<file path="config.mk">
export PLATFORM = asap7
export DESIGN_NAME = spi_master_port
export DESIGN_NICKNAME = d
export VERILOG_FILES = /design/src/rtl/spi_master_port.sv
export SDC_FILE = /design/constraint.sdc
export NUM_CORES = 1
export LEC_CHECK = 0
export BUFFER_PORTS_ARGS = -buffer_cell BUFx3_ASAP7_75t_R
export CORE_ASPECT_RATIO = 1.75
export CORE_UTILIZATION = 60
export CORNER = BC
export DETAILED_ROUTE_END_ITERATION = 6
export HOLD_SLACK_MARGIN = 15.0
export PLACE_DENSITY = 0.91
export SYNTH_ARGS = -nofsm -noshare
export SYNTH_HDL_FRONTEND = slang
export SYNTH_SLANG_ARGS = --single-unit
</file>
<file path="constraint.sdc">
# times in ps, capacitances in fF
create_clock -name clock -period 736 [get_ports clock]
set_input_delay 73.6 -clock clock [delete_from_list [all_inputs] [get_ports clock]]
set_output_delay 73.6 -clock clock [all_outputs]
set_load 2 [all_outputs]
</file>
<file path="src/rtl/spi_master_port.sv">
// spi_master_port: single-channel SPI master, fixed mode 0 (CPOL=0, CPHA=0).
// Sends one character of 1..MAX_CHAR bits per transfer, MSB- or LSB-first.
// MISO is captured on rising sclk and MOSI is updated on falling sclk.
// The busy time is (2L+1)*(divider+1) clock cycles: one lead half-period
// followed by 2L shift half-periods.
// Optional feature macro: SPI_AUTO_SS_EN.
//   Defined   : ss_pad_o is driven low only while a transfer is in progress.
//   Undefined : ss_pad_o = ~ss_sel at all times (manual select). It is all
//               ones while reset is high.
module spi_master_port #(
  parameter int SS_NB    = 8,
  parameter int MAX_CHAR = 32,
  parameter int DIV_W    = 16
) (
  input  logic                        clock,
  input  logic                        reset,
  input  logic                        go,
  input  logic [MAX_CHAR-1:0]         tx_data,
  input  logic [$clog2(MAX_CHAR)-1:0] char_len,
  input  logic                        lsb_first,
  input  logic [DIV_W-1:0]            divider,
  input  logic [SS_NB-1:0]            ss_sel,
  output logic                        busy,
  output logic                        done,
  output logic [MAX_CHAR-1:0]         rx_data,
  output logic [SS_NB-1:0]            ss_pad_o,
  output logic                        sclk_pad_o,
  output logic                        mosi_pad_o,
  input  logic                        miso_pad_o
);

  // The length register is one bit wider than char_len so that it can hold MAX_CHAR.
  localparam int LEN_W = $clog2(MAX_CHAR) + 1;

  typedef enum logic [1:0] {
    ST_IDLE,
    ST_LEAD,
    ST_SHIFT,
    ST_DONE
  } state_t;

  state_t              state;
  logic [DIV_W-1:0]    div_q;
  logic [DIV_W-1:0]    div_cnt;
  logic [LEN_W-1:0]    len_q;
  logic [LEN_W-1:0]    bit_cnt;
  logic                lsb_q;
  logic [MAX_CHAR-1:0] tx_sr;
  logic [MAX_CHAR-1:0] rx_sr;

  logic [LEN_W-1:0]    len_in;
  logic [MAX_CHAR-1:0] tx_aligned;
  logic                first_bit;
  logic                tick;
  logic [MAX_CHAR-1:0] tx_next;
  logic [MAX_CHAR-1:0] rx_next;

  // Next-value helpers: length decode, alignment of the transmit word, shift steps.
  always_comb begin
    // NOTE: each signal gets a default first, so no path through the block can infer a latch.
    len_in     = '0;
    tx_aligned = '0;
    first_bit  = 1'b0;
    tick       = 1'b0;
    tx_next    = '0;
    rx_next    = '0;

    len_in = (char_len == '0) ? LEN_W'(MAX_CHAR) : {1'b0, char_len};
    // For MSB-first, bit L-1 is moved up to the top of the register so that
    // the shift direction and the bit taken do not depend on L.
    tx_aligned = lsb_first ? tx_data : (tx_data << (LEN_W'(MAX_CHAR) - len_in));
    first_bit  = lsb_first ? tx_aligned[0] : tx_aligned[MAX_CHAR-1];

    tick    = (div_cnt == div_q);
    tx_next = lsb_q ? (tx_sr >> 1) : (tx_sr << 1);
    // LSB-first puts each new bit at position L-1 and shifts right.
    // After L bits the first received bit is in bit 0 and the upper bits stay zero.
    rx_next = lsb_q ? ((rx_sr >> 1) |
                       ({{(MAX_CHAR-1){1'b0}}, miso_pad_o} << (len_q - LEN_W'(1))))
                    : {rx_sr[MAX_CHAR-2:0], miso_pad_o};
  end

  // Transfer FSM: all state, counters and pad outputs are registered here.
  always_ff @(posedge clock) begin
    if (reset) begin
      // NOTE: the reset is synchronous. All state is cleared, including the shift registers,
      // so an aborted transfer leaves no stale data behind.
      state      <= ST_IDLE;
      div_q      <= '0;
      div_cnt    <= '0;
      len_q      <= '0;
      bit_cnt    <= '0;
      lsb_q      <= 1'b0;
      tx_sr      <= '0;
      rx_sr      <= '0;
      busy       <= 1'b0;
      done       <= 1'b0;
      rx_data    <= '0;
      sclk_pad_o <= 1'b0;
      mosi_pad_o <= 1'b0;
`ifdef SPI_AUTO_SS_EN
      ss_pad_o   <= '1;
`endif
    end else begin
      // NOTE: non-blocking assignments, so every branch reads the values from before this edge.
      done <= 1'b0;
      case (state)
        ST_IDLE: begin
          if (go) begin
            state      <= ST_LEAD;
            busy       <= 1'b1;
            div_q      <= divider;
            div_cnt    <= '0;
            len_q      <= len_in;
            bit_cnt    <= '0;
            lsb_q      <= lsb_first;
            tx_sr      <= tx_aligned;
            rx_sr      <= '0;
            sclk_pad_o <= 1'b0;
            mosi_pad_o <= first_bit;
`ifdef SPI_AUTO_SS_EN
            ss_pad_o   <= ~ss_sel;
`endif
          end
        end

        ST_LEAD: begin
          if (tick) begin
            div_cnt <= '0;
            state   <= ST_SHIFT;
          end else begin
            div_cnt <= div_cnt + DIV_W'(1);
          end
        end

        ST_SHIFT: begin
          if (tick) begin
            div_cnt <= '0;
            if (!sclk_pad_o) begin
              sclk_pad_o <= 1'b1;
              rx_sr      <= rx_next;
              bit_cnt    <= bit_cnt + LEN_W'(1);
            end else begin
              sclk_pad_o <= 1'b0;
              if (bit_cnt == len_q) begin
                // This is the falling edge after the last bit. MOSI keeps its last value.
                state   <= ST_DONE;
                busy    <= 1'b0;
                done    <= 1'b1;
                rx_data <= rx_sr;
`ifdef SPI_AUTO_SS_EN
                ss_pad_o <= '1;
`endif
              end else begin
                tx_sr      <= tx_next;
                mosi_pad_o <= lsb_q ? tx_next[0] : tx_next[MAX_CHAR-1];
              end
            end
          end else begin
            div_cnt <= div_cnt + DIV_W'(1);
          end
        end

        ST_DONE: begin
          state <= ST_IDLE;
        end

        default: begin
          state <= ST_IDLE;
        end
      endcase
    end
  end

`ifndef SPI_AUTO_SS_EN
  // Manual select: the selects follow the request directly, and reset forces them inactive.
  assign ss_pad_o = reset ? {SS_NB{1'b1}} : ~ss_sel;
`endif

endmodule

</file>
## Yosys cells after proc, flatten, opt, wreduce, memory -nomap -nowiden

Cells that the tools add are included.

| word-level totals | value |
|---|---|
| output and inout bits | 44 |
| register bits | 147 |
| input bits | 66 |
| word-level logic and storage cells | 94 |

| operators by class | value |
|---|---|
| reductions and logical operators | 14 |
| multiplexer cells | 44 |
| bitwise logic cells | 5 |
| shift-type cells | 2 |
| add/subtract/negate cells | 4 |
| equality and inequality tests | 12 |

Operator list:

| kind | number |
|---|---|
| $mux 32 | 10 |
| $pmux 32 s2 | 2 |
| $mux 16 | 2 |
| $or 31x32->32 | 1 |
| $pmux 16 s2 | 1 |
| $shl 1x6->32 | 1 |
| $shl 32x6->32 | 1 |
| $mux 6 | 4 |
| $add 16x1->16 const B | 1 |
| $eq 16x16->1 | 1 |
| $reduce_and 5->1 | 3 |
| $mux 1 | 14 |
| $ne 2x2->1 const B | 7 |
| $pmux 6 s2 | 1 |
| $mux 2 | 5 |
| $mux 8 | 1 |
| $not 8->8 | 1 |
| $pmux 2 s4 | 1 |
| $reduce_and 4->1 | 2 |
| $add 6x1->6 const B | 1 |
| $eq 6x6->1 | 1 |
| $pmux 1 s2 | 3 |
| $sub 6x1->6 const B | 1 |
| $sub 6x6->6 const A | 1 |
| other kinds (10) | 15 |

## Depth between registers and ports, before layout

Gate-level depths: netlist of the first run.

| logic depth | value |
|---|---|
| depth after elaboration | 8 |
| gate-level depth with buffers | 10 |
| depth with buffers taken out | 7 |

## Worst setup path before layout of the first run

OpenSTA, ideal clock, no wires.

| timing | value |
|---|---|
| path type | input to register |
| start | in char_len[2] |
| end | reg tx_sr[22] |
| data required time | 720.8 ps |
| arrival | 275.8 ps |
| setup slack | 445.0 ps |
| stages on the path | 9 |
| cell sequence | BUFx3 -> OR3x1 -> XOR2x2 -> BUFx2 -> AND3x1 -> AO33x2 -> OR2x2 -> AO21x1 -> OA211x2 |

| between the ends | value |
|---|---|
| longest elaborated chain between the ends | 7 |

Ends and longest elaborated chain:

| item | line | RTL |
|---|---|---|
| start: declaration | 19 | `input logic [$clog2(MAX_CHAR)-1:0] char_len,` |
| $logic_not 5->1 | 68 | `len_in = (char_len == '0) ? LEN_W'(MAX_CHAR) : {1'b0, char_len};` |
| $mux 6 (*) | 68 |  |
| $sub 6x6->6 (*) | 71 | `tx_aligned = lsb_first ? tx_data : (tx_data << (LEN_W'(MAX_CHAR) - len_in));` |
| $shl 32x6->32 (*) | 71 |  |
| $mux 32 (*) | 71 |  |
| $mux 32 (*) | 109 | `if (go) begin` |
| $pmux 32 s2 (*) | 107 | `case (state)` |
| end signal: assignment | 117 | `tx_sr <= tx_aligned;` |
| end signal: assignment | 155 | `tx_sr <= tx_next;` |
| end: declaration | 48 | `logic [MAX_CHAR-1:0] tx_sr;` |

Every way passes the cells marked *; elsewhere a longest branch is shown, timed or not. The select of a mux whose other input is x is not followed.
A chain may end at the register's enable or synchronous reset.

## Worst setup path in the final report of the first run

| timing | value |
|---|---|
| start | reg lsb_q |
| end | reg rx_sr[28] |

| between the ends | value |
|---|---|
| longest elaborated chain between the ends | 4 |

Ends and longest elaborated chain:

| item | line | RTL |
|---|---|---|
| start: declaration | 47 | `logic lsb_q;` |
| start signal: assignment | 116 | `lsb_q <= lsb_first;` |
| $mux 32 | 78 | `rx_next = lsb_q ? ((rx_sr >> 1) \|` |
| $mux 32 | 139 | `if (!sclk_pad_o) begin` |
| $mux 32 | 137 | `if (tick) begin` |
| $pmux 32 s2 | 107 |  |
| end signal: assignment | 141 | `rx_sr <= rx_next;` |
| end: declaration | 49 | `logic [MAX_CHAR-1:0] rx_sr;` |

No other way between the ends. The select of a mux whose other input is x is not followed.

==> results of run 1 <==
flip-flops by register name, indices dropped and copies added, names as in the netlist:
signal and count:
tx_sr 32, lsb_q 1, div_cnt 16, rx_sr 32, sclk_pad_o 1, bit_cnt 6, state 2, mosi_pad_o 1
done 1, busy 1, len_q 6, div_q 16, rx_data 32
per-stage QoR:
step	cells	hold WS [ps]	instance area (µm²)
3_3_place_gp	1368	41.68	151.8
3_5_place_dp	1368	42.84	151.8
4_1_cts	1400	24.46	158.4
2_1_floorplan	1211	38.70	145.5
5_1_grt	1400	23.03	158.4
6_report	1400	27.09	158.4
cell usage after synthesis (11+ instances only):
cell type	n
OA211x2_ASAP7_75t_R	173
DFFHQNx1_ASAP7_75t_R	147
NAND2x1_ASAP7_75t_R	133
BUFx2_ASAP7_75t_R	92
AND3x1_ASAP7_75t_R	83
INVx1_ASAP7_75t_R	81
OR3x1_ASAP7_75t_R	77
AO21x1_ASAP7_75t_R	70
OR2x2_ASAP7_75t_R	50
AND2x2_ASAP7_75t_R	47
OA21x2_ASAP7_75t_R	45
AO32x1_ASAP7_75t_R	24
NOR2x1_ASAP7_75t_R	24
XOR2x2_ASAP7_75t_R	23
OAI22x1_ASAP7_75t_R	18
AO221x1_ASAP7_75t_R	16
OR4x1_ASAP7_75t_R	15
AOI21x1_ASAP7_75t_R	13
BUFx3_ASAP7_75t_R	13
AOI211x1_ASAP7_75t_R	11
cell families after synthesis:
family,count (synthesis)
buffers and inverters,187
flip-flops,147
AO/OA/AOI/OAI,388
AND/OR/NAND/NOR,455
XOR/XNOR,34
per-layer routing:
layer  global-route usage, %  up-vias  wire [µm]
M1                         -     4438          -
M2                     23.40     6053        976
M3                     28.40      884       1760
M4                     3.075      150        323
M5                     5.140        0        193
M6                         0        0          0
M7                         0        -          0
area by class of cell:
cell class                      instances  area (µm²)
Clock buffer                           24       5.745
Multi-Input combinational cell        877       91.11
Timing Repair Buffer                  113       9.885
Sequential cell                       147       42.88
Clock inverter                          8      0.8311
Fill cell                            1197       78.91
Inverter                               81       3.558
Tap cell                              150       4.374
how the worst min path moves through the flow:
stage / startpoint / to / slack (ps) / cells after the start
6_report: divider[4] / div_q[4] / 27 / 2
5_1_grt: divider[4] / div_q[4] / 23 / 2
4_1_cts: divider[3] / div_q[3] / 24 / 2
3_5_place_dp: div_cnt[14] / div_cnt[14] / 43 / 1
3_3_place_gp: div_cnt[14] / div_cnt[14] / 42 / 1
2_1_floorplan: div_cnt[14] / div_cnt[14] / 39 / 1
critical path: cells and delay by family, from the launching register on:
kind / cells / cell delay, ps
buf+inv: 1 / 145
flops: 1 / 122
compound gates: 3 / 106
simple gates: 1 / 20
power breakdown:
group / internal [µW] / total [µW] / switching [µW]
Sequential: 316 / 335 / 18.6
Combinational: 100 / 195 / 94.4
Clock: 232 / 367 / 135
Total: 649 / 897 / 248
==> results.md, run 1 <==
- Outcome: completed
- Flip-flop cell with the highest count after synthesis: DFFHQNx1_ASAP7_75t_R
- Level count of the clock H-tree: 4
- Synth top area share: ~29%
- # setup viols final: 0
- Max-Slew Margin vs Limit: between 20% and 30%
- Slew at the pin closest to its max-slew limit: about 250 ps
- Die outline area: approximately 310 µm²
- First element of the critical path: lsb_q
- Final count of hold timing violations: 0
- Post-Synthesis Mean Instance Area: roughly 0.12 µm²
- Cts bufs inserted: 17
- Proportion of synthesized chip area in sequential cells: between 20% and 30%
- Share of async-settable or async-resettable flops after synthesis: 0%
- Setup TNS: 0 ps
- Clock tree sinks: 147
- Wire per inst: 2.324 µm
- Kind of path behind the tightest hold check: input pin to flop
- Startpoint type of the worst setup path: flop
- Initial DRC count: 361
- Post-layout util: approximately two thirds
- Post-synth net total: 1,277
- Starting density of the core: roughly three fifths
- CP max stage delay: between 100 and 150 ps
- Number of nets in the finished design: 1,303
- Xor and xnor fraction of the mapped netlist area: 3.758%
- Total standard cell area after synthesis: approximately 150 µm²
- Commonest non-fill, non-tap cells in the layout: 173 x OA211x2_ASAP7_75t_R, 146 x DFFHQNx1_ASAP7_75t_R, 133 x NAND2x1_ASAP7_75t_R
- Number of buffers on the longest clock path: 2
- Number of rows created at floorplan: 75
- Critical path endpoint: rx_sr[28]
- Category of the most critical setup path: flop to flop
- Global-route wire length before repair: ~5.1 mm
- Clock skew after layout: between 5 and 6 ps
- Pre-Repair DR Iteration Count: 4
- Residual antenna-violating net count after detailed routing: 0
- Global route total overflow: 0
- Placement-stage worst setup slack: 323.3 ps
- Maximum Capacitance Violations: 0
- Netlist cell types: 35
- Aggregate global-route resource usage: between 10 and 15%
- Area of the core region: between 200 and 250 µm²
- Post-synthesis adder-cell area fraction: 0%
- Final max-slew violation count: 0
- Layout cell share with drive strength beyond 1: 40.16%
- Compound-Gate Fraction of Synth Area: between 30% and 40%
- Largest family of logic cells by synthesized area: compound AO/OA/AOI/OAI gates
- Total Power Consumption: approximately 900 µW
- Insertion delay to the later sink of the worst-skew pair: between 60 and 70 ps
- Critical path endpoint category: flop
- Post-synthesis cell count: approximately 1,200
- Total via count after detailed routing: roughly 12,000
- Data arrival, critical path: between 400 and 500 ps
- Area delta synth->final: 8.859%
- Number of register bits inferred by synthesis: between 100 and 150
- Hold buffer count at cts: 0
- Final period util: 57.38%
- Achievable Freq: between 2 and 2.5 GHz
- DRC violations left: 0
- Count of pins on the block boundary: 110
- Worst path cell trace: INVx1, OA211x2, AO21x1, OAI22x1, AND2x2
- Clock tree from TritonCTS: done
- Via count of the first global-routing pass: around 11,000
- P_leak: 0.1079 µW
- Routed via count divided by cell count: just over 8
- Library cell occupying the most area in the post-synthesis netlist: DFFHQNx1_ASAP7_75t_R
- Most common cell after layout, fill and taps aside: OA211x2_ASAP7_75t_R
- Maximum number of pins on one net before global-route repair: 73
- Height of the die: 22.60 µm
- Simple-gate share of the synthesized area: 28.03%
- Worst supply voltage drop on vdd: a little over 0.002 V
- Worst reg2reg startpoint: lsb_q
- Required time of the critical path: between 700 and 800 ps
- R2r setup slk: approximately 310 ps
- Count of cells resized by post-cts repair: 0
- Clock transition at the register clock pins on the worst setup and hold paths after CTS: 14 ps
- Capturing point of the worst reg2reg path: rx_sr[28]
- Clock period minus worst slack: 422.3 ps
- Post-CTS repair timing setup buffer count: 0
- Cell count of the worst reg-to-reg path: 5
- Largest driver fanout on the critical path: 72
- Synthesis warning total: 1
- Antenna cells: 0
- Root buffer cell: BUFx4_ASAP7_75t_R
- Setup repair after global routing missed its margin: false
- PwrDens: between 5000 and 6000 nW/µm²
- Die extent in x: about 14 µm
- Final worst slack: ~310 ps
- Biggest area contributors in the synthesized netlist: DFFHQNx1_ASAP7_75t_R 29%, OA211x2_ASAP7_75t_R 14%, NAND2x1_ASAP7_75t_R 8.0%
- Port Buffers: ~110
- Cell with the largest stage delay on the worst path: INVx1_ASAP7_75t_R
- Final Routed Wirelength: approximately 3.3 mm
- Last weighted congestion value of the routability-driven placer: just over 0.6
- Detailed placer's ending HPWL: between 2 and 2.5 mm
No activity file was read; power rests on OpenSTA's default activity.
==> run 2: changes to the inputs <==
Clock period 736 ps to 400 ps, I/O delays scaled along.
==> results.md, run 2 (synthesized netlist as in run 1, its figures left out) <==
- DRC violations left: 0 (unchanged)
- Starting density of the core: 61.31% (unchanged)
- Area of the core region: 237.3 µm² (unchanged)
- Via count of the first global-routing pass: 11,140 (+4.8%)
- Detailed placer's ending HPWL: 2.484 mm (+3.5%)
- Count of cells resized by post-cts repair: 0 (unchanged)
- Initial DRC count: 323 (-11%)
- Category of the most critical setup path: flop to flop
- Clock period minus worst slack: 318.2 ps (-104.2 ps)
- Pre-Repair DR Iteration Count: 4 (unchanged)
- Final count of hold timing violations: 0 (unchanged)
- Post-CTS repair timing setup buffer count: 0 (unchanged)
- Global route total overflow: 0 (unchanged)
- Clock transition at the register clock pins on the worst setup and hold paths after CTS: 14 ps (about the same)
- Kind of path behind the tightest hold check: input pin to flop
- Data arrival, critical path: 372 ps (-104 ps)
- Aggregate global-route resource usage: 13.14% (+0.71 points)
- Final period util: 79.54% (+22 points)
- FILL cells: 1,152 (-3.8%)
- Worst supply voltage drop on vdd: 0.003195 V (+57%)
- Number of rows created at floorplan: 75 (unchanged)
- Register area: 42.88 µm² (unchanged)
- Port Buffers: 109 (unchanged)
- Root buffer cell: BUFx4_ASAP7_75t_R
- Most common cell after layout, fill and taps aside: OA211x2_ASAP7_75t_R
- Setup TNS: 0 ps (unchanged)
- Startpoint type of the worst setup path: flop
- Largest driver fanout on the critical path: 63 (-13%)
- Clock skew after layout: 5.137 ps (-0.4655 ps)
- Height of the die: 22.60 µm (unchanged)
- Routed length on M2: 983 µm (+0.72%)
- Max-Slew Margin vs Limit: 45.89% (+25 points)
- Level count of the clock H-tree: 4 (unchanged)
- Achievable Freq: 3.143 GHz (+33%)
- Insertion delay to the later sink of the worst-skew pair: 65 ps (about the same)
- Antenna cells: 0 (unchanged)
- Number of buffers on the longest clock path: 2 (unchanged)
- Post-layout instance area: 163.5 µm² (+3.2%)
- Setup repair after global routing missed its margin: false
- Clock tree from TritonCTS: done
- Wire per inst: 2.324 µm (about the same)
- P_leak: 0.1109 µW (+2.9%)
- Commonest non-fill, non-tap cells in the layout: 173 x OA211x2_ASAP7_75t_R, 146 x DFFHQNx1_ASAP7_75t_R, 133 x NAND2x1_ASAP7_75t_R
- Area of the multi-input gates: 91.11 µm² (unchanged)
- Maximum number of pins on one net before global-route repair: 72 (-1.4%)
- Count of pins on the block boundary: 110 (unchanged)
- Final Routed Wirelength: 3.395 mm (+4.3%)
- Routed via count divided by cell count: 8.211 (-0.26%)
- Global-route wire length before repair: 5.334 mm (+5.0%)
- Slew at the pin closest to its max-slew limit: 173.2 ps (-80.54 ps)
- Critical path endpoint category: flop
- Required time of the critical path: 454 ps (-336 ps)
- Area delta synth->final: 12.40%
- Die outline area: 311.2 µm² (unchanged)
- Die extent in x: 13.77 µm (unchanged)
- Total via count after detailed routing: 12,000 (+4.1%)
- Residual antenna-violating net count after detailed routing: 0 (unchanged)
- Final max-slew violation count: 0 (unchanged)
- Maximum Capacitance Violations: 0 (unchanged)
- Layout cell share with drive strength beyond 1: 42.94% (+2.8 points)
- M3 routed wirelength: 1.843 mm (+4.7%)
- PwrDens: 9819 nW/µm² (+73%)
- Cts bufs inserted: 17 (unchanged)
- Hold buffer count at cts: 40 (+40)
- Registers with the highest flip-flop counts: rx_data (32), rx_sr (32), tx_sr (32)
- Number of nets in the finished design: 1,364 (+4.7%)
- Clock tree sinks: 147 (unchanged)
- Last weighted congestion value of the routability-driven placer: 0.6861 (+10%)
- # setup viols final: 0 (unchanged)
- Outcome: completed
- Area after DPL: 153.3 µm² (+0.98%)
- Routed wire length on M4: 323 µm (unchanged)
==> run 2: metrics by stage <==
stage | hold WS [ps] | util (%) | setup WS, ps | power, µW | instances
6_report | 18.49 | 68.92 | 81.84 | 1606 | 1461
5_1_grt | 15.27 | 68.92 | 77.83 | 1640 | 1461
4_1_cts | 15.44 | 68.67 | 88.51 | 1601 | 1453
3_5_place_dp | 41.00 | 64.60 | 84.17 | 985.6 | 1381
3_3_place_gp | 40.39 | 64.60 | 87.25 | 982.6 | 1381
2_1_floorplan | 38.70 | - | 137.0 | 932.3 | 1211
==> run 2: path summary, 6_finish.rpt <==
check	from	endpoint	slack, ps	depth (start not counted)
worst max-delay path	div_cnt[10]	tx_sr[0]	82	8
worst min-delay path	divider[1]	div_q[1]	18	4
worst max register to register	div_cnt[10]	tx_sr[0]	82	8
worst min register to register	tx_sr[31]	tx_sr[31]	43	1
==> run 2: area by class of cell <==
| type | count | share of cell area, % |
|---|---|---|
| multi-input combinational | 877 | 55.72 |
| sequential | 147 | 26.22 |
| timing repair buffer | 174 | 9.094 |
| clock buffer | 21 | 2.880 |
| tap | 150 | 2.675 |
| inverter | 81 | 2.175 |
| clock inverter | 11 | 1.239 |
==> run 2: critical path, cell delays in order, from the launching register on <==
cell                  delay, ps
DFFHQNx1_ASAP7_75t_R         50
XOR2x2_ASAP7_75t_R           27
OR4x1_ASAP7_75t_R            26
OR5x1_ASAP7_75t_R            39
OR5x1_ASAP7_75t_R            43
AND2x4_ASAP7_75t_R           37
BUFx3_ASAP7_75t_R            37
NAND2x1_ASAP7_75t_R          10
AND3x1_ASAP7_75t_R           19
==> run 2: power by group <==
part / leakage, µW / internal [µW] / switching (µW) / total, µW
registers: 0.0241 / 582 / 25.4 / 607
clock network: 0.00556 / 359 / 259 / 619
logic: 0.0813 / 192 / 188 / 380
total: 0.111 / 1130 / 473 / 1610
==> run 2: routing by layer <==
| layer | GRT usage (%) | vias up | share of wire, % |
|---|---|---|---|
| M6 | 0 | 0 | 0 |
| M3 | 29.76 | 895 | 54 |
| M5 | 6.950 | 0 | 7.2 |
| M1 | - | 4560 | - |
| M7 | 0 | - | 0 |
| M4 | 3.126 | 168 | 9.5 |
| M2 | 23.81 | 6373 | 29 |
